File: src/rtl/dispense_pkg.sv
// Shared definitions for the dispense sequencer: state encodings, product
// codes and the recipe lookup.
package dispense_pkg;

  typedef enum logic [2:0] {
    S_IDLE = 3'd0,
    S_CUP  = 3'd1,
    S_FILL = 3'd2,
    S_MIX  = 3'd3,
    S_DONE = 3'd4,
    S_ERR  = 3'd5
  } state_t;

  localparam logic [3:0] CODE_COFFEE    = 4'd1;
  localparam logic [3:0] CODE_TEA       = 4'd2;
  localparam logic [3:0] CODE_MILK      = 4'd3;
  localparam logic [3:0] CODE_CHOCOLATE = 4'd4;
  localparam logic [3:0] CODE_WATER     = 4'd5;
  localparam logic [3:0] CODE_LEMONADE  = 4'd6;

  typedef struct packed {
    logic fill_long;
    logic heat;
    logic mix;
  } recipe_t;

  function automatic logic code_valid(input logic [3:0] code);
    return (code >= CODE_COFFEE) && (code <= CODE_LEMONADE);
  endfunction

  // Invalid codes map to an all-zero recipe; they never reach a timed state.
  function automatic recipe_t recipe(input logic [3:0] code);
    recipe_t r;
    case (code)
      CODE_COFFEE:    r = '{fill_long: 1'b1, heat: 1'b1, mix: 1'b1};
      CODE_TEA:       r = '{fill_long: 1'b1, heat: 1'b1, mix: 1'b0};
      CODE_MILK:      r = '{fill_long: 1'b0, heat: 1'b0, mix: 1'b1};
      CODE_CHOCOLATE: r = '{fill_long: 1'b1, heat: 1'b1, mix: 1'b1};
      CODE_WATER:     r = '{fill_long: 1'b0, heat: 1'b0, mix: 1'b0};
      CODE_LEMONADE:  r = '{fill_long: 1'b0, heat: 1'b0, mix: 1'b1};
      default:        r = '{fill_long: 1'b0, heat: 1'b0, mix: 1'b0};
    endcase
    return r;
  endfunction

endpackage

File: src/rtl/dispense_timer.sv
// Loadable down-counter that parks at zero; zero flags the last cycle of a
// timed state.
module dispense_timer #(
  parameter int TW = 8
) (
  input  logic          clk,
  input  logic          areset,
  input  logic          load,
  input  logic [TW-1:0] load_value,
  output logic          zero
);

  logic [TW-1:0] count;

  always_ff @(posedge clk) begin
    if (areset) begin
      count <= '0;
    end else if (load) begin
      count <= load_value;
    end else if (count != '0) begin
      count <= count - 1'b1;
    end
  end

  assign zero = (count == '0);

endmodule

File: src/rtl/dispense_sequencer.sv
// Timed Moore FSM that runs cup drop, fill, optional mix and serve for a
// selection code received over a valid/ready handshake.
module dispense_sequencer
  import dispense_pkg::*;
#(
  parameter int T_CUP   = 4,
  parameter int T_SHORT = 8,
  parameter int T_LONG  = 16,
  parameter int T_MIX   = 6,
  parameter int TW      = 8
) (
  input  logic       clk,
  input  logic       areset,
  input  logic       sel_valid,
  input  logic [3:0] sel,
  output logic       sel_ready,
  input  logic       cup_present,
  input  logic       abort,
  output logic       cup_drop,
  output logic       water_valve,
  output logic       heater,
  output logic       mixer,
  output logic       busy,
  output logic       done,
  output logic       error,
  output logic [2:0] state_o
);

  localparam logic [TW-1:0] CUP_LD   = TW'(T_CUP - 1);
  localparam logic [TW-1:0] SHORT_LD = TW'(T_SHORT - 1);
  localparam logic [TW-1:0] LONG_LD  = TW'(T_LONG - 1);
  localparam logic [TW-1:0] MIX_LD   = TW'(T_MIX - 1);

  state_t        state;
  state_t        nxt;
  logic [3:0]    code;
  recipe_t       rcp;
  logic          timer_load;
  logic [TW-1:0] timer_value;
  logic          timer_zero;

  assign rcp     = recipe(code);
  assign state_o = state;

  // The timer is reloaded for the following state on every edge that could
  // enter it; a reload on a path that ends in ERR is harmless.
  always_comb begin
    timer_load  = (state == S_IDLE) ||
                  (((state == S_CUP) || (state == S_FILL)) && timer_zero);
    timer_value = '0;
    case (state)
      S_IDLE:  timer_value = CUP_LD;
      S_CUP:   timer_value = rcp.fill_long ? LONG_LD : SHORT_LD;
      S_FILL:  timer_value = MIX_LD;
      default: timer_value = '0;
    endcase
  end

  dispense_timer #(.TW(TW)) u_timer (
    .clk        (clk),
    .areset     (areset),
    .load       (timer_load),
    .load_value (timer_value),
    .zero       (timer_zero)
  );

  // Abort and cup loss win over timer expiry.
  always_comb begin
    nxt = state;
    case (state)
      S_IDLE: begin
        if (sel_valid) nxt = code_valid(sel) ? S_CUP : S_ERR;
      end
      S_CUP: begin
        if (abort)           nxt = S_ERR;
        else if (timer_zero) nxt = cup_present ? S_FILL : S_ERR;
      end
      S_FILL: begin
        if (abort || !cup_present) nxt = S_ERR;
        else if (timer_zero)       nxt = rcp.mix ? S_MIX : S_DONE;
      end
      S_MIX: begin
        if (abort || !cup_present) nxt = S_ERR;
        else if (timer_zero)       nxt = S_DONE;
      end
      S_DONE:  nxt = S_IDLE;
      S_ERR:   nxt = S_IDLE;
      default: nxt = S_IDLE;
    endcase
  end

  // Outputs are registered from the next state so they track state exactly.
  always_ff @(posedge clk) begin
    if (areset) begin
      state       <= S_IDLE;
      code        <= '0;
      sel_ready   <= 1'b1;
      busy        <= 1'b0;
      cup_drop    <= 1'b0;
      water_valve <= 1'b0;
      heater      <= 1'b0;
      mixer       <= 1'b0;
      done        <= 1'b0;
      error       <= 1'b0;
    end else begin
      state <= nxt;
      if ((state == S_IDLE) && sel_valid) code <= sel;
      sel_ready   <= (nxt == S_IDLE);
      busy        <= (nxt != S_IDLE);
      cup_drop    <= (nxt == S_CUP);
      water_valve <= (nxt == S_FILL);
      heater      <= (nxt == S_FILL) && rcp.heat;
      mixer       <= (nxt == S_MIX);
      done        <= (nxt == S_DONE);
      error       <= (nxt == S_ERR);
    end
  end

endmodule

File: config.mk
export PLATFORM = asap7
export DESIGN_NAME = dispense_sequencer
export DESIGN_NICKNAME = d
export VERILOG_FILES = /design/src/rtl/dispense_pkg.sv /design/src/rtl/dispense_timer.sv /design/src/rtl/dispense_sequencer.sv
export SDC_FILE = /design/constraint.sdc
export NUM_CORES = 1
export LEC_CHECK = 0
export BUFFER_PORTS_ARGS = -buffer_cell BUFx2_ASAP7_75t_R
export CORE_ASPECT_RATIO = 0.9
export CORE_MARGIN = 2
export CORE_UTILIZATION = 35
export CORNER = TC
export DETAILED_ROUTE_END_ITERATION = 10
export PLACE_DENSITY = 0.52
export SYNTH_ARGS = -nofsm -noshare
export SYNTH_HDL_FRONTEND = slang
export SYNTH_HIERARCHICAL = 1
export SYNTH_MINIMUM_KEEP_SIZE = 0
export SYNTH_SLANG_ARGS = --single-unit
File: constraint.sdc
# times in ps, capacitances in fF
create_clock -name clk -period 430 [get_ports clk]
set_input_delay 21.5 -clock clk [delete_from_list [all_inputs] [get_ports clk]]
set_output_delay 21.5 -clock clk [all_outputs]
set_load 2 [all_outputs]
File: asap7_excerpts/config.mk
# Excerpt of asap7/config.mk
# The design's config.mk overrides what is set with ?=.
export DONT_USE_CELLS          = *x1p*_ASAP7* *xp*_ASAP7*
export DONT_USE_CELLS          += SDF* ICG*
export MIN_ROUTING_LAYER       ?= M2
export MIN_CLK_ROUTING_LAYER   ?= M4
export MAX_ROUTING_LAYER       ?= M7
File: asap7_excerpts/tech.lef
# Excerpt of asap7/lef/asap7_tech_1x_201209.lef
LAYER M1
  TYPE ROUTING ;
  DIRECTION VERTICAL ;
  PITCH 0.036 ;
  WIDTH 0.018 ;
END M1
LAYER M2
  TYPE ROUTING ;
  DIRECTION HORIZONTAL ;
  WIDTH 0.018 ;
  PITCH 0.045 0.036 ;
END M2
LAYER M3
  TYPE ROUTING ;
  DIRECTION VERTICAL ;
  PITCH 0.036 ;
  WIDTH 0.018 ;
END M3
LAYER M4
  TYPE ROUTING ;
  DIRECTION HORIZONTAL ;
  PITCH 0.048 ;
  WIDTH 0.024 ;
END M4
LAYER M5
  TYPE ROUTING ;
  DIRECTION VERTICAL ;
  PITCH 0.048 ;
  WIDTH 0.024 ;
END M5
LAYER M6
  TYPE ROUTING ;
  DIRECTION HORIZONTAL ;
  PITCH 0.064 ;
  WIDTH 0.032 ;
END M6
LAYER M7
  TYPE ROUTING ;
  DIRECTION VERTICAL ;
  PITCH 0.064 ;
  WIDTH 0.032 ;
  TYPE ROUTING ;
  DIRECTION VERTICAL ;
END M7
# Excerpt of asap7/lef/asap7sc7p5t_28_R_1x_220121a.lef
SITE asap7sc7p5t
  CLASS CORE ;
  SIZE 0.054 BY 0.270 ;
END asap7sc7p5t
File: asap7_excerpts/setRC.tcl
# Excerpt of asap7/setRC.tcl
# kohm/um and fF/um, for estimates until the routed wires are extracted.
set_layer_rc -layer M2 -resistance 4.62311E-02 -capacitance 1.84542E-01
set_layer_rc -layer M3 -resistance 3.63251E-02 -capacitance 1.53955E-01
set_layer_rc -layer M4 -resistance 2.03083E-02 -capacitance 1.89434E-01
set_layer_rc -layer M5 -resistance 1.93005E-02 -capacitance 1.71593E-01
set_layer_rc -layer M6 -resistance 1.18619E-02 -capacitance 1.76146E-01
set_layer_rc -layer M7 -resistance 1.25311E-02 -capacitance 1.47030E-01
set_wire_rc -signal -resistance 3.23151E-02 -capacitance 1.73323E-01
set_wire_rc -clock -resistance 5.13971E-02 -capacitance 1.44549E-01
File: asap7_excerpts/cells.lib
/* Excerpt of the cell library that the flow read, with its values unchanged. It holds, for a
   selection of cell families, the type with the most instances after synthesis (run 1). It also
   covers part of the worst setup path after synthesis (run 1). Delay tables are given for some arcs
   of that path. The other tables are samples, cut to their first index points. Units and nominal
   conditions, the same in each file, are given once. Everything else is left out. */
/* asap7/lib/NLDM/asap7sc7p5t_INVBUF_RVT_TT_nldm_220122.lib.gz */
library (asap7sc7p5t_INVBUF_RVT_TT_nldm_211120) {
  delay_model : table_lookup;
  capacitive_load_unit (1,ff);
  leakage_power_unit : "1pW";
  time_unit : "1ps";
  voltage_unit : "1V";
  input_threshold_pct_fall : 50;
  input_threshold_pct_rise : 50;
  nom_temperature : 25;
  nom_voltage : 0.7;
  output_threshold_pct_fall : 50;
  output_threshold_pct_rise : 50;
  slew_lower_threshold_pct_fall : 10;
  slew_lower_threshold_pct_rise : 10;
  slew_upper_threshold_pct_fall : 90;
  slew_upper_threshold_pct_rise : 90;
  operating_conditions (PVT_0P7V_25C) {
    process : 1;
    temperature : 25;
    voltage : 0.7;
  }
  lu_table_template (delay_template_7x7_x1) {
    variable_1 : input_net_transition;
    variable_2 : total_output_net_capacitance;
  }
  cell (INVx1_ASAP7_75t_R) {
    area : 0.04374;
    leakage_power () {
      value : 51.1588;
    }
    pin (Y) {
      direction : output;
      function : "!A";
      timing () {
        related_pin : "A";
        timing_sense : negative_unate;
        timing_type : combinational;
        cell_rise (delay_template_7x7_x1) {
          index_1 ("5, 10, 20, 40, 80, 160, 320");
          index_2 ("0.72, 1.44, 2.88, 5.76, 11.52, 23.04, 46.08");
          values ( \
            "6.90715, 9.84125, 15.5755, 26.9756, 49.6911, 95.0852, 185.841", \
            "8.69936, 11.6159, 17.3129, 28.738, 51.4415, 96.774, 187.526", \
            "11.5932, 15.2686, 21.1646, 32.4575, 55.0418, 100.506, 191.151", \
            "15.6899, 20.6986, 28.2361, 39.9619, 62.513, 107.798, 198.791", \
            "21.0838, 28.1233, 38.7407, 54.3196, 77.9532, 123.03, 213.516", \
            "28.5652, 38.3047, 53.061, 74.7708, 106.1, 154.007, 243.749", \
            "38.8422, 52.0426, 72.259, 102.852, 146.785, 210.057, 305.864" \
          );
        }
      }
    }
    pin (A) {
      direction : input;
      capacitance : 0.619928;
    }
  }
}
/* asap7/lib/NLDM/asap7sc7p5t_OA_RVT_TT_nldm_211120.lib.gz */
library (asap7sc7p5t_OA_RVT_TT_nldm_211120) {
  lu_table_template (delay_template_7x7_x1) {
    variable_1 : input_net_transition;
    variable_2 : total_output_net_capacitance;
  }
  cell (OA211x2_ASAP7_75t_R) {
    area : 0.11664;
    pin (Y) {
      direction : output;
      function : "(A1 * B * C) + (A2 * B * C)";
      timing () {
        related_pin : "A1";
        timing_sense : positive_unate;
        timing_type : combinational;
        cell_fall (delay_template_7x7_x1) {
          index_1 ("5, 10, 20, 40, 80, 160, 320");
          index_2 ("1.44, 2.88, 5.76, 11.52, 23.04, 46.08, 92.16");
          values ( \
            "31.6938, 35.6554, 42.0302, 52.7124, 72.2372, 110.007, 185.073", \
            "32.9037, 36.8356, 43.1907, 53.9317, 73.4667, 111.25, 186.32", \
            "35.2463, 39.199, 45.577, 56.3209, 75.8527, 113.639, 188.727", \
            "40.2139, 44.1153, 50.442, 61.1515, 80.6132, 118.37, 193.433", \
            "48.3965, 52.5205, 59.0482, 69.9597, 89.5937, 127.371, 202.461", \
            "60.8467, 65.2466, 72.212, 83.4145, 103.251, 141.152, 216.111", \
            "79.1542, 84.0003, 91.4312, 103.116, 123.28, 161.336, 236.476" \
          );
        }
      }
    }
    pin (A1) {
      direction : input;
      capacitance : 0.488092;
    }
    pin (A2) {
      direction : input;
      capacitance : 0.516908;
    }
    pin (B) {
      direction : input;
      capacitance : 0.393812;
    }
    pin (C) {
      direction : input;
      capacitance : 0.404454;
    }
  }
}
/* asap7/lib/NLDM/asap7sc7p5t_SEQ_RVT_TT_nldm_220123.lib */
library (asap7sc7p5t_SEQ_RVT_TT_nldm_220123) {
  power_lut_template (passive_power_template_7x1) {
    variable_1 : input_transition_time;
  }
  cell (DFFHQNx1_ASAP7_75t_R) {
    area : 0.2916;
    leakage_power () {
      value : 229.737;
    }
    pin (QN) {
      direction : output;
      function : "IQN";
    }
    pin (CLK) {
      direction : input;
      capacitance : 0.474736;
      internal_power () {
        when : "(!D * !QN)";
        fall_power (passive_power_template_7x1) {
          index_1 ("5, 10");
          values ( \
            "0.573837, 0.570405" \
          );
        }
      }
    }
    pin (D) {
      direction : input;
      capacitance : 0.558822;
    }
    ff (IQN,IQNN) {
      clocked_on : "CLK";
      next_state : "!D";
    }
  }
}
/* asap7/lib/NLDM/asap7sc7p5t_SIMPLE_RVT_TT_nldm_211120.lib.gz */
library (asap7sc7p5t_SIMPLE_RVT_TT_nldm_211120) {
  lu_table_template (delay_template_7x7_x1) {
    variable_1 : input_net_transition;
    variable_2 : total_output_net_capacitance;
  }
  power_lut_template (power_template_7x7_x1) {
    variable_1 : input_transition_time;
    variable_2 : total_output_net_capacitance;
  }
  cell (AND2x2_ASAP7_75t_R) {
    area : 0.08748;
    leakage_power () {
      value : 149.786;
    }
    pin (Y) {
      direction : output;
      function : "(A * B)";
      internal_power () {
        related_pin : "B";
        rise_power (power_template_7x7_x1) {
          index_1 ("5, 10");
          index_2 ("1.44, 2.88");
          values ( \
            "0.175097, 0.183024", \
            "0.171715, 0.179555" \
          );
        }
      }
    }
    pin (A) {
      direction : input;
      capacitance : 0.483326;
    }
    pin (B) {
      direction : input;
      capacitance : 0.526322;
    }
  }
  cell (NAND2x1_ASAP7_75t_R) {
    area : 0.08748;
    pin (Y) {
      direction : output;
      function : "(!A) + (!B)";
      timing () {
        related_pin : "A";
        timing_sense : negative_unate;
        timing_type : combinational;
        cell_fall (delay_template_7x7_x1) {
          index_1 ("5, 10, 20, 40, 80, 160, 320");
          index_2 ("0.72, 1.44, 2.88, 5.76, 11.52, 23.04, 46.08");
          values ( \
            "7.47976, 9.5856, 13.7298, 21.9732, 38.4309, 71.3278, 137.124", \
            "8.81233, 10.9406, 15.108, 23.3538, 39.8414, 72.7334, 138.525", \
            "10.6367, 13.1409, 17.5877, 25.8649, 42.3261, 75.2554, 141.041", \
            "13.2224, 16.3091, 21.5071, 30.6774, 47.2905, 80.2345, 145.816", \
            "16.2852, 20.5129, 27.1652, 38.1793, 56.6533, 89.7456, 155.222", \
            "19.0939, 25.0875, 34.4201, 48.9438, 71.4605, 108.493, 174.931", \
            "19.7212, 28.5903, 42.0332, 62.3251, 92.2146, 137.981, 212.166" \
          );
        }
      }
    }
    pin (A) {
      direction : input;
      capacitance : 0.990183;
    }
    pin (B) {
      direction : input;
      capacitance : 0.990331;
    }
  }
}
The excerpt's cells in the synthesized netlist (run 1)
Cells by type: DFFHQNx1 (number 23, area of all instances 6.707 um^2); INVx1 (number 19, area of all instances 0.831 um^2); AND2x2 (number 17, area of all instances 1.487 um^2); NAND2x1 (number 9, area of all instances 0.787 um^2); OA211x2 (number 2, area of all instances 0.233 um^2); types not in the excerpt (33) (number 82, area of all instances 9.462 um^2); all cells (number 152, area of all instances 19.508 um^2).

Cell delays on the worst setup path before layout (run 1)
No wires, ideal clock.

Path type: register -> register. Clock arrival at the launching flip-flop: 0.0 ps.

Arc by arc: DFFHQNx1 (pins CLK->QN, transitions rise->rise, slew at the input 0.0 ps, fanout 5, output load 3.70 fF, arc delay 61.7 ps); AND4x1 (pins B->Y, transitions rise->rise, slew at the input 43.9 ps, fanout 1, output load 1.20 fF, arc delay 39.1 ps); BUFx6f (pins A->Y, transitions rise->rise, slew at the input 19.4 ps, fanout 9, output load 7.27 fF, arc delay 23.1 ps); NAND2x1 (pins A->Y, transitions rise->fall, slew at the input 15.1 ps, fanout 4, output load 2.13 fF, arc delay 14.1 ps); INVx1 (pins A->Y, transitions fall->rise, slew at the input 21.9 ps, fanout 6, output load 3.56 fF, arc delay 24.5 ps); INVx1 (pins A->Y, transitions rise->fall, slew at the input 35.1 ps, fanout 3, output load 1.61 fF, arc delay 17.5 ps); OA211x2 (pins A1->Y, transitions fall->fall, slew at the input 19.2 ps, fanout 1, output load 0.54 fF, arc delay 32.6 ps); OA222x2 (pins B1->Y, transitions fall->fall, slew at the input 12.5 ps, fanout 2, output load 1.52 fF, arc delay 32.4 ps); NAND2x1 (pins B->Y, transitions fall->rise, slew at the input 14.0 ps, fanout 5, output load 3.29 fF, arc delay 22.1 ps); AND4x2 (pins D->Y, transitions rise->rise, slew at the input 36.5 ps, fanout 1, output load 0.56 fF, arc delay 37.7 ps).

Arrival: 304.9 ps. Required time: 409.5 ps. Setup slack: 104.7 ps.

==> results.md, run 1 <==
* Final design utilization at 0.427
* All-Layer GR Usage at 0.0326
* WL per Instance at 1.50 um
* FMAX at a little under 3 GHz
* Dpl ws at ~96 ps
* Largest net degree at the start of global routing at 15
* M2 WL at approximately 150 um
* Clock Tree Buf Depth at 2
* FFs w/ async S/R, synth at 0
* Critical path type: reg -> reg
* Post-synthesis register bit count at 23
* Setup crit end kind: register
* Setup bufs post-CTS at 0
* Mapped Cells at 152
* Largest family of logic cells by synthesized area: simple AND/OR/NAND/NOR gates
* Filler cells at approximately 270
* CTS tree: done
* Skew-Pair Late Insertion Delay at 52 ps
* Max-slew violations at 0
* Least-Margin Pin Slew at 102 ps
* Top_reg_cell synth: DFFHQNx1
* Die Y at 11.1 um
* Post-route cell area at 22.4 um2
* Final ANT Viol Nets at 0
* Initial core utilization at 0.372
* Crit path max fanout at 6
* Critical path launch point type: register
* Arr. time, crit path at 378 ps
* Worst hold path class: in -> reg
* RePlAce Congestion at 0.541
* Xor and xnor area share after synthesis at 0.0493
* Share of cells above drive strength 1 at 0.425
* Final #Nets at 184
* CTS H-tree depth at 1
* Drt total wl at approximately 340 um
* GRT Residual Overflow at 0
* Minimum clock period after layout at 338 ps
* Sum Neg Setup Slack at 0 ps
* Core Area at 52.5 um2
* CP required at 469 ps
* WL M4 at 27 um
* VDD IR max at 2550 uV
* Worst setup margin at roughly 92 ps
* Antenna Diode Count at 0
* PD cells at about 11000 nW/um2
* Rel. slew slack at 0.682
* Post-DP Area at between 20 and 25 um2
* CTS clock-pin slew for the worst setup and hold paths at approximately 45 ps
* Unique cell type count in the Yosys netlist at 38
* M3 WL at 142 um
* Global-route wire length before repair at 550 um
* Die W at approximately 12 um
* Fin crit share at 0.787
* Placed wire-length estimate at 273 um
* Status: completed
* IO Pins at 20
* Vias in the first global route at 1178
* Std cell rows at 25
* Skew final at 5.76 ps
* Leakage power at approximately 18 nW
* Remaining DRCs at 0
* Initial DRT Pass Iterations at 2
* Total CTS buffers at 3
* DRT iter0 DRCs at 17
* Root cell of the clock tree: BUFx2
* Area share of fa/ha/maj cells after synthesis at 0.00673
* Port bufs at 19
* Mapped Area at 19.5 um2
* RSZ-0062 raised after global routing: no
* Reg area at 6.71 um2
* Max-cap viol count at 0
* Sequential fraction of the synthesis area at 0.344
* Vias after detailed routing at 1268
* Compound-gate portion of the synthesized area at 0.205
* # clock sinks at 23
* Vias/cell at around 5.7
* Synth-to-Final Area Change at 14.8%
* Die area at 132 um2
* Footprint of the multi-input gates at 10.7 um2
* Final Setup Violations at 0
* Hold Fails Final Rpt at 0
* Post-synthesis simple-gate area fraction at 0.289
* Uppermost layer routed: M5
* Synth warnings at 33
* Post-Syn Area per Cell at 0.128 um2
## path summary, 6_finish.rpt
path / start / endpoint / slack, ps / cells past startpoint
setup / recovery: u_timer/count[4] / cup_drop / 92 / 8
setup reg to reg: u_timer/count[4] / cup_drop / 92 / 8
hold reg to reg: u_timer/count[7] / u_timer/count[7] / 76 / 2
hold / removal: sel[1] / code[1] / 3 / 3
## timing repair
item	in CTS	in global routing
setup endpoints to repair	0	0
hold buffers	2	0
gates resized for setup	0	0
endpoints found under the hold margin	2	0
## placed cells by master, fill, tap and decap left out, types with 3 or more instances in the layout
cell / n
NAND2x1: 9
AND3x1: 11
XOR2x2: 4
OR2x2: 3
AND2x2: 17
AND4x1: 6
AO21x1: 6
NOR2x1: 6
OA21x2: 6
INVx1: 19
BUFx2: 24
OA31x2: 3
AOI21x1: 3
AO32x1: 4
DFFHQNx1: 23
TIELOx1: 4
## final cells by class
| class | instances | area share |
|---|---|---|
| sequential | 23 | 0.299 |
| tap | 50 | 0.0651 |
| multi-input combinational | 99 | 0.479 |
| clock buffer | 4 | 0.0293 |
| inverter | 22 | 0.0469 |
| tie | 4 | 0.00781 |
| timing repair buffer | 22 | 0.0723 |
## power breakdown
group | switching (W) | internal [W]
Clock | 0.0000213 | 0.0000302
Sequential | 0.0000140 | 0.0000829
Combinational | 0.0000508 | 0.0000557
## cell families after synthesis
kind of cell,Yosys count
DFF,23
xor gates and xnor gates,6
buffers and inverters,29
and+or+nand+nor,61
other,1
AOI/OAI and AO/OA,31
adders and majority gates,1
## flip-flops by register name, summed over array words and instances, names as in the netlist
signal         count
u_timer/count      8
code               4
state_o            3
busy               1
cup_drop           1
done               1
error              1
heater             1
mixer              1
sel_ready          1
water_valve        1
## cells in the mapped netlist (3+ instances only)
cell type | n | area (um2)
OA21x2 | 6 | 0.612
XOR2x2 | 4 | 0.642
AO21x1 | 6 | 0.525
NAND2x1 | 9 | 0.787
DFFHQNx1 | 23 | 6.71
INVx1 | 19 | 0.831
AOI21x1 | 3 | 0.350
AO32x1 | 4 | 0.467
NOR2x1 | 6 | 0.525
OR2x2 | 3 | 0.262
AND3x1 | 11 | 0.962
AND4x1 | 6 | 0.612
OA31x2 | 3 | 0.656
AND2x2 | 17 | 1.49
BUFx6f | 3 | 0.437
## worst max-delay path: stages (launching register included)
cell and delay, ps:
DFFHQNx1 76, AND4x1 49, NAND2x1 21, INVx1 29, INVx1 20, OA211x2 34
OA222x2 33, NAND2x1 24, AND4x2 39
## through the flow
step           hold slack (ps)  power (W)  std cells
2_1_floorplan             21.7   0.000200        155
3_3_place_gp              51.4   0.000206        218
3_5_place_dp              51.2   0.000207        218
4_1_cts                   2.87   0.000257        224
5_1_grt                  0.720   0.000265        224
6_report                  2.82   0.000255        224
## layer usage
metal,up-vias,track usage
M3,55,0.0561
M4,11,0.0154
M2,649,0.0771
M7,-,0
M5,0,0.0116
M1,553,-
M6,0,0
Power figures use the tool's default switching activity.
==> inputs of run 2 (changes only) <==
--- a/config.mk
+++ b/config.mk
@@ -11,7 +11,7 @@
 export CORE_UTILIZATION = 35
 export CORNER = TC
 export DETAILED_ROUTE_END_ITERATION = 10
-export PLACE_DENSITY = 0.52
+export PLACE_DENSITY = 0.54
 export SYNTH_ARGS = -nofsm -noshare
 export SYNTH_HDL_FRONTEND = slang
 export SYNTH_HIERARCHICAL = 1
==> constraint.sdc (replaced) <==
# times in ps, capacitances in fF
create_clock -name clk -period 289 [get_ports clk]
set_input_delay 14.45 -clock clk [delete_from_list [all_inputs] [get_ports clk]]
set_output_delay 14.45 -clock clk [all_outputs]
set_load 2 [all_outputs]
==> results.md, run 2 (synthesized netlist as in run 1, its figures left out) <==
* Reg area at 6.71 um2 (unchanged)
* Footprint of the multi-input gates at 10.9 um2 (+1.4%)
* Die W at 11.9 um (unchanged)
* CTS clock-pin slew for the worst setup and hold paths at 41 ps (-4 ps)
* Worst hold path class: in -> reg
* Max-cap viol count at 0 (unchanged)
* Setup bufs post-CTS at 0 (unchanged)
* Global-route wire length before repair at 564 um (+2.5%)
* Total CTS buffers at 3 (unchanged)
* Drt total wl at 342 um (+2.1%)
* Least-Margin Pin Slew at 85.4 ps (-16.3 ps)
* Largest register by flop count: u_timer/count
* GRT Residual Overflow at 0 (unchanged)
* Root cell of the clock tree: BUFx2
* Post-route cell area at 23.9 um2 (+6.9%)
* Sum Neg Setup Slack at 0 ps (unchanged)
* Initial core utilization at 0.372 (unchanged)
* PD cells at 17000 nW/um2 (+49%)
* Final ANT Viol Nets at 0 (unchanged)
* WL per Instance at 1.43 um (-4.7%)
* Skew final at 5.68 ps (-0.0825 ps)
* Final #Nets at 200 (+8.7%)
* Max-slew violations at 0 (unchanged)
* Hold Fails Final Rpt at 0 (unchanged)
* Setup crit end kind: register
* Std cell rows at 25 (unchanged)
* Crit path max fanout at 6 (unchanged)
* Rel. slew slack at 0.733 (+0.0508)
* Largest net degree at the start of global routing at 15 (unchanged)
* Leakage power at 20.3 nW (+12%)
* CP required at 327 ps (-142 ps)
* Filler cells at 275 (+0.73%)
* Power, Total at 0.000407 W (+60%)
* Reg2reg start: u_timer/count[5]
* Final Setup Violations at 0 (unchanged)
* Remaining DRCs at 0 (unchanged)
* RePlAce Congestion at 0.509 (-5.8%)
* Initial DRT Pass Iterations at 4 (+2)
* DRT iter0 DRCs at 10 (-7)
* Dpl ws at 8.31 ps (-87.7 ps)
* Vias in the first global route at 1242 (+5.4%)
* Worst R2R Path Depth at 8 (unchanged)
* Die area at 132 um2 (unchanged)
* Reg-to-reg setup timing slack at 6 ps (-85 ps)
* Post-DP Area at 22.9 um2 (+6.0%)
* FMAX at 3.53 GHz (+20%)
* Vias after detailed routing at 1338 (+5.5%)
* Skew-Pair Late Insertion Delay at 51 ps (about the same)
* All-Layer GR Usage at 0.0331 (+0.000480)
* Status: completed
* Minimum clock period after layout at 283 ps (-55.5 ps)
* Arr. time, crit path at 321 ps (-56 ps)
* Critical path type: reg -> reg
* # clock sinks at 23 (unchanged)
* IO Pins at 20 (unchanged)
* Core Area at 52.5 um2 (unchanged)
* Finished Layout Cells at 240 (+7.1%)
* Crit. Startpoint: u_timer/count[5]
* Die Y at 11.1 um (unchanged)
* Port bufs at 19 (unchanged)
* RSZ-0062 raised after global routing: no
* Share of cells above drive strength 1 at 0.505 (+0.0800)
* Vias/cell at 5.58 (-1.5%)
* Min-delay src: areset
* Hold endpoint: u_timer/count[7]
* Antenna Diode Count at 0 (unchanged)
* RR Endpoint: cup_drop
* Clock Tree Buf Depth at 2 (unchanged)
* Critical path launch point type: register
* Fin crit share at 0.979 (+0.192)
* Commonest cells after routing, fill and taps aside: 27 x BUFx2, 23 x DFFHQNx1, 17 x INVx1, 17 x AND2x2, 14 x BUFx3
* Placed wire-length estimate at 284 um (+4.0%)
* Synth-to-Final Area Change at 22.7%
* Cell count after placement at 231 (+6.0%)
* Max FFs per register at 8 (unchanged)
* Hold Path Depth at 4 (+1)
* Worst setup margin at 6.07 ps (-85.5 ps)
* VDD IR max at 3500 uV (+38%)
* CTS tree: done
* CTS H-tree depth at 1 (unchanged)
* Most common cell after layout, fill and taps aside: BUFx2
run 2: critical path, cell delays in order (launching register included):
cell	delay (ps)
DFFHQNx1	63
AND4x2	44
NAND2x2	15
INVx3	15
INVx2	10
OA211x2	31
OA222x2	35
NAND2x2	20
AND4x2	36
run 2: power breakdown:
group	switching, W	internal [W]
registers	0.0000104	0.000123
logic	0.0000940	0.000103
clock network	0.0000306	0.0000450
run 2: area by class of cell:
| class | count | area share |
|---|---|---|
| well taps | 50 | 0.0609 |
| multi-input cells | 99 | 0.454 |
| inverters | 22 | 0.0457 |
| tie cells | 4 | 0.00731 |
| flip-flops and latches | 23 | 0.280 |
| clock buffers | 4 | 0.0274 |
| repair buffers | 38 | 0.124 |
run 2: worst max path at each step:
stage / endpoint / slack (ps) / depth (start not counted)
final: cup_drop / 6 / 8
after detailed placement: cup_drop / 8 / 8
after floorplan: cup_drop / -11 / 9
after global placement: cup_drop / 11 / 8
after global routing: cup_drop / 1 / 8
after CTS: cup_drop / 5 / 8
run 2: per-stage QoR:
stage / utilization / hold WS [ps]
2_1_floorplan: - / 14.6
3_3_place_gp: 0.436 / 45.0
3_5_place_dp: 0.436 / 45.0
4_1_cts: 0.456 / 11.2
5_1_grt: 0.456 / 10.4
6_report: 0.456 / 12.0
run 2: metal layers:
metal | routed length, um | vias up | share of wire | track usage
M2 | 152 | 685 | 0.44 | 0.0743
M7 | 0 | - | 0 | 0
M3 | 148 | 56 | 0.43 | 0.0579
M1 | - | 585 | - | -
M6 | 0 | 0 | 0 | 0
M5 | 8 | 0 | 0.023 | 0.0125
M4 | 32 | 12 | 0.094 | 0.0179
run 2: repair_timing:
item                                    CTS  global route
hold buffers                              5             0
endpoints found under the setup margin    0             1
endpoints found under the hold margin     5             0
resized for setup                         0             2
==> inputs of run 3 (changes only) <==
--- a/config.mk
+++ b/config.mk
@@ -5,13 +5,15 @@
 export SDC_FILE = /design/constraint.sdc
 export NUM_CORES = 1
 export LEC_CHECK = 0
+export ABC_AREA = 1
 export BUFFER_PORTS_ARGS = -buffer_cell BUFx2_ASAP7_75t_R
 export CORE_ASPECT_RATIO = 0.9
 export CORE_MARGIN = 2
 export CORE_UTILIZATION = 35
 export CORNER = TC
 export DETAILED_ROUTE_END_ITERATION = 10
-export PLACE_DENSITY = 0.54
+export PLACE_DENSITY = 0.53
+export SETUP_SLACK_MARGIN = 20.0
 export SYNTH_ARGS = -nofsm -noshare
 export SYNTH_HDL_FRONTEND = slang
 export SYNTH_HIERARCHICAL = 1
==> results.md, run 3 <==
* Status: finished, violations left
* Failing checks: negative setup slack
* Commonest cells in the synthesized netlist: 32 x INVx1, 27 x NAND2x1, 23 x DFFHQNx1
* Post-synthesis register bit count at 23 (unchanged)
* DRT iter0 DRCs at 38 (+28)
* GRT Residual Overflow at 0 (unchanged)
* Root cell of the clock tree: BUFx2
* Largest register by flop count: u_timer/count
* Skew-Pair Late Insertion Delay at 49 ps (-2 ps)
* RePlAce Congestion at 0.540 (+6.1%)
* Max-slew violations at 0 (unchanged)
* Most common cell after layout, fill and taps aside: INVx1
* Post-synth top area cell: DFFHQNx1
* Die Y at 11.7 um (+5.8%)
* Max-cap viol count at 0 (unchanged)
* VDD IR max at 3060 uV (-13%)
* Synth warnings at 33 (unchanged)
* Mapped Cells at 192 (+26%)
* Area share of fa/ha/maj cells after synthesis at 0 (-0.00673)
* # clock sinks at 23 (unchanged)
* Commonest cells after routing, fill and taps aside: 29 x INVx1, 24 x NAND2x1, 24 x BUFx2
* WL M4 at 20 um (-38%)
* FMAX at 3.36 GHz (-4.9%)
* Comb pwr share at 0.588 (+0.102)
* Setup crit end kind: register
* Crit path largest cell delay at 63 ps (about the same)
* Vias in the first global route at 1503 (+21%)
* Global-route wire length before repair at 695 um (+23%)
* Worst hold slack at 2.34 ps (-9.67 ps)
* Fin crit share at 1.03 (+0.0505)
* CP cell instances: NAND2x1 -> NOR2x1 -> NAND2x2 -> NOR2x2 -> BUFx3 -> AO21x1 -> BUFx6f -> INVx6 -> AND4x2 -> NOR3x1
* Hold Fails Final Rpt at 0 (unchanged)
* Clock power frac at 0.119 (-0.067)
* Internal power at 0.000274 W (+0.94%)
* Worst hold path class: in -> reg
* M2 WL at 201 um (+32%)
* CTS clock-pin slew for the worst setup and hold paths at 41 ps (about the same)
* Remaining DRCs at 0 (unchanged)
* Post-Syn Area per Cell at 0.121 um2 (-5.8%)
* Rel. slew slack at 0.803 (+0.0697)
* Std cell rows at 28 (+12%)
* Antenna Diode Count at 0 (unchanged)
* All-Layer GR Usage at 0.0355 (+0.00235)
* Initial DRT Pass Iterations at 2 (-2)
* CTS tree: done
* Vias after detailed routing at 1535 (+15%)
* IO Pins at 20 (unchanged)
* Top_reg_cell synth: DFFHQNx1
* Critical path type: reg -> reg
* Critical path launch point type: register
* Delay-heaviest family, CP: simple AND/OR/NAND/NOR gates
* Port bufs at 19 (unchanged)
* CP required at 341 ps (+14 ps)
* Sequential fraction of the synthesis area at 0.289 (-0.0549)
* Skew final at 4.57 ps (-1.11 ps)
* Share of cells above drive strength 1 at 0.422 (-0.0831)
* Mapped Area at 23.2 um2 (+19%)
* Crit path max fanout at 8 (+2)
* WL per Instance at 1.33 um (-6.4%)
* Post-synthesis simple-gate area fraction at 0.392 (+0.103)
* Unique cell type count in the Yosys netlist at 35 (-7.9%)
* Synth top area cells: DFFHQNx1 29%, NAND2x1 10%, OAI21x1 7.0%
* Sw Share at 0.408 (+0.0756)
* Clock Tree Buf Depth at 2 (unchanged)
* Compound-gate portion of the synthesized area at 0.189 (-0.0157)
* CP max-delay cell: DFFHQNx1
* Total CTS buffers at 3 (unchanged)
* Minimum clock period after layout at 298 ps (+14.6 ps)
* Largest net degree at the start of global routing at 14 (-1)
* Uppermost layer routed: M5
* Arr. time, crit path at 350 ps (+28 ps)
* Drt total wl at 400 um (+17%)
* Final ANT Viol Nets at 0 (unchanged)
* RSZ-0062 raised after global routing: yes
* Final Setup Violations at 15 (+15)
* Largest family of logic cells by synthesized area: simple AND/OR/NAND/NOR gates
* CTS H-tree depth at 1 (unchanged)
* Worst setup margin at -8.52 ps (-14.6 ps)
* M3 WL at 162 um (+9.5%)
* Die area at 148 um2 (+12%)
* Least-Margin Pin Slew at 63.1 ps (-22.3 ps)
* Switching pwr at 0.000189 W (+40%)
* Top-count cell post-synth: INVx1
* PD cells at 15700 nW/um2 (-7.7%)
* Die W at 12.6 um (+6.0%)
* Flop pwr share at 0.293 (-0.035)
* Post-DP Area at 28.6 um2 (+25%)
* Critical path buffers and inverters at 3 (+1)
* Max FFs per register at 8 (unchanged)
* Synth-to-Final Area Change at 27.2%
* Placed wire-length estimate at 341 um (+20%)
* Final #Nets at 254 (+27%)
* Initial core utilization at 0.360 (-0.0118)
* Core Area at 64.5 um2 (+23%)
* FFs w/ async S/R, synth at 0 (unchanged)
* Post-route cell area at 29.5 um2 (+23%)
* Sum Neg Setup Slack at -79.3 ps (-79.3 ps)
* Vias/cell at 5.12 (-8.2%)
* Xor and xnor area share after synthesis at 0.0138 (-0.0355)
* Leakage power at 25.9 nW (+28%)
* Synth top area share at 0.289 (-0.0549)
==> run 3: changes by cell type in the layout (fill, tap and decap cells not counted), moves of 7 or more <==
cell | previous run | this run
BUFx3 | 14 | 23
OAI21x1 | 1 | 14
AND3x1 | 11 | 2
AND2x2 | 17 | 9
NAND2x1 | 7 | 24
NOR2x2 | 0 | 7
INVx1 | 17 | 29
NOR2x1 | 6 | 15
==> run 3: repair_timing <==
item / 4_1_cts / 5_1_grt
endpoints found under the setup margin: 19 / 19
setup buffers: 3 / 0
endpoints found under the hold margin: 7 / 0
pin swaps: 13 / 3
hold buffers: 2 / 0
resized for setup: 2 / 0
==> run 3: area by class of cell <==
cell class / count / area [um2]
clock buffers: 4 / 0.423
fillers: 339 / 35.0
inverters: 39 / 2.07
multi-input cells: 124 / 14.1
flip-flops and latches: 23 / 6.71
well taps: 56 / 1.63
tie cells: 4 / 0.175
repair buffers: 50 / 4.42
==> run 3: worst paths after layout <==
kind              cells past startpoint               end  slack, ps             start
setup / recovery                     10  u_timer/count[3]         -9  u_timer/count[3]
hold / removal                        3  u_timer/count[6]          2            areset
setup reg to reg                     10  u_timer/count[3]         -9  u_timer/count[3]
hold reg to reg                       2           code[1]         80           code[1]
==> run 3: cells by family (layout without fill, tap and decap cells) <==
group,after synthesis,count (layout)
and+or+nand+nor,84,84
AOI/OAI and AO/OA,38,38
other,1,4
DFF,23,23
xor gates and xnor gates,2,2
buffers and inverters,44,93
==> run 3: routing by layer <==
layer,vias to the layer above,global-route usage
M3,44,0.0611
M4,12,0.00818
M6,0,0
M7,-,0
M1,694,-
M5,0,0.0147
M2,785,0.0889
==> run 3: worst min-delay path, stage by stage <==
cell and delay, ps:
BUFx2 13, BUFx2 31, AOI21x1 13
==> run 3: per-stage QoR <==
stage	power, W	setup WS [ps]	instances	util
floorplan	0.000341	-15.7	195	-
global placement	0.000405	-20.8	291	0.444
detailed placement	0.000405	-21.8	291	0.444
CTS	0.000466	-8.82	300	0.458
global route	0.000483	-22.7	300	0.458
finish	0.000463	-8.52	300	0.458
==> run 3: power groups by stage <==
stage	combinational [W]	clock (W)	sequential (W)
finish	0.000272	0.0000552	0.000136
global route	0.000287	0.0000590	0.000137
global placement	0.000265	0	0.000141
CTS	0.000274	0.0000560	0.000136
detailed placement	0.000264	0	0.000141
floorplan	0.000198	0	0.000143
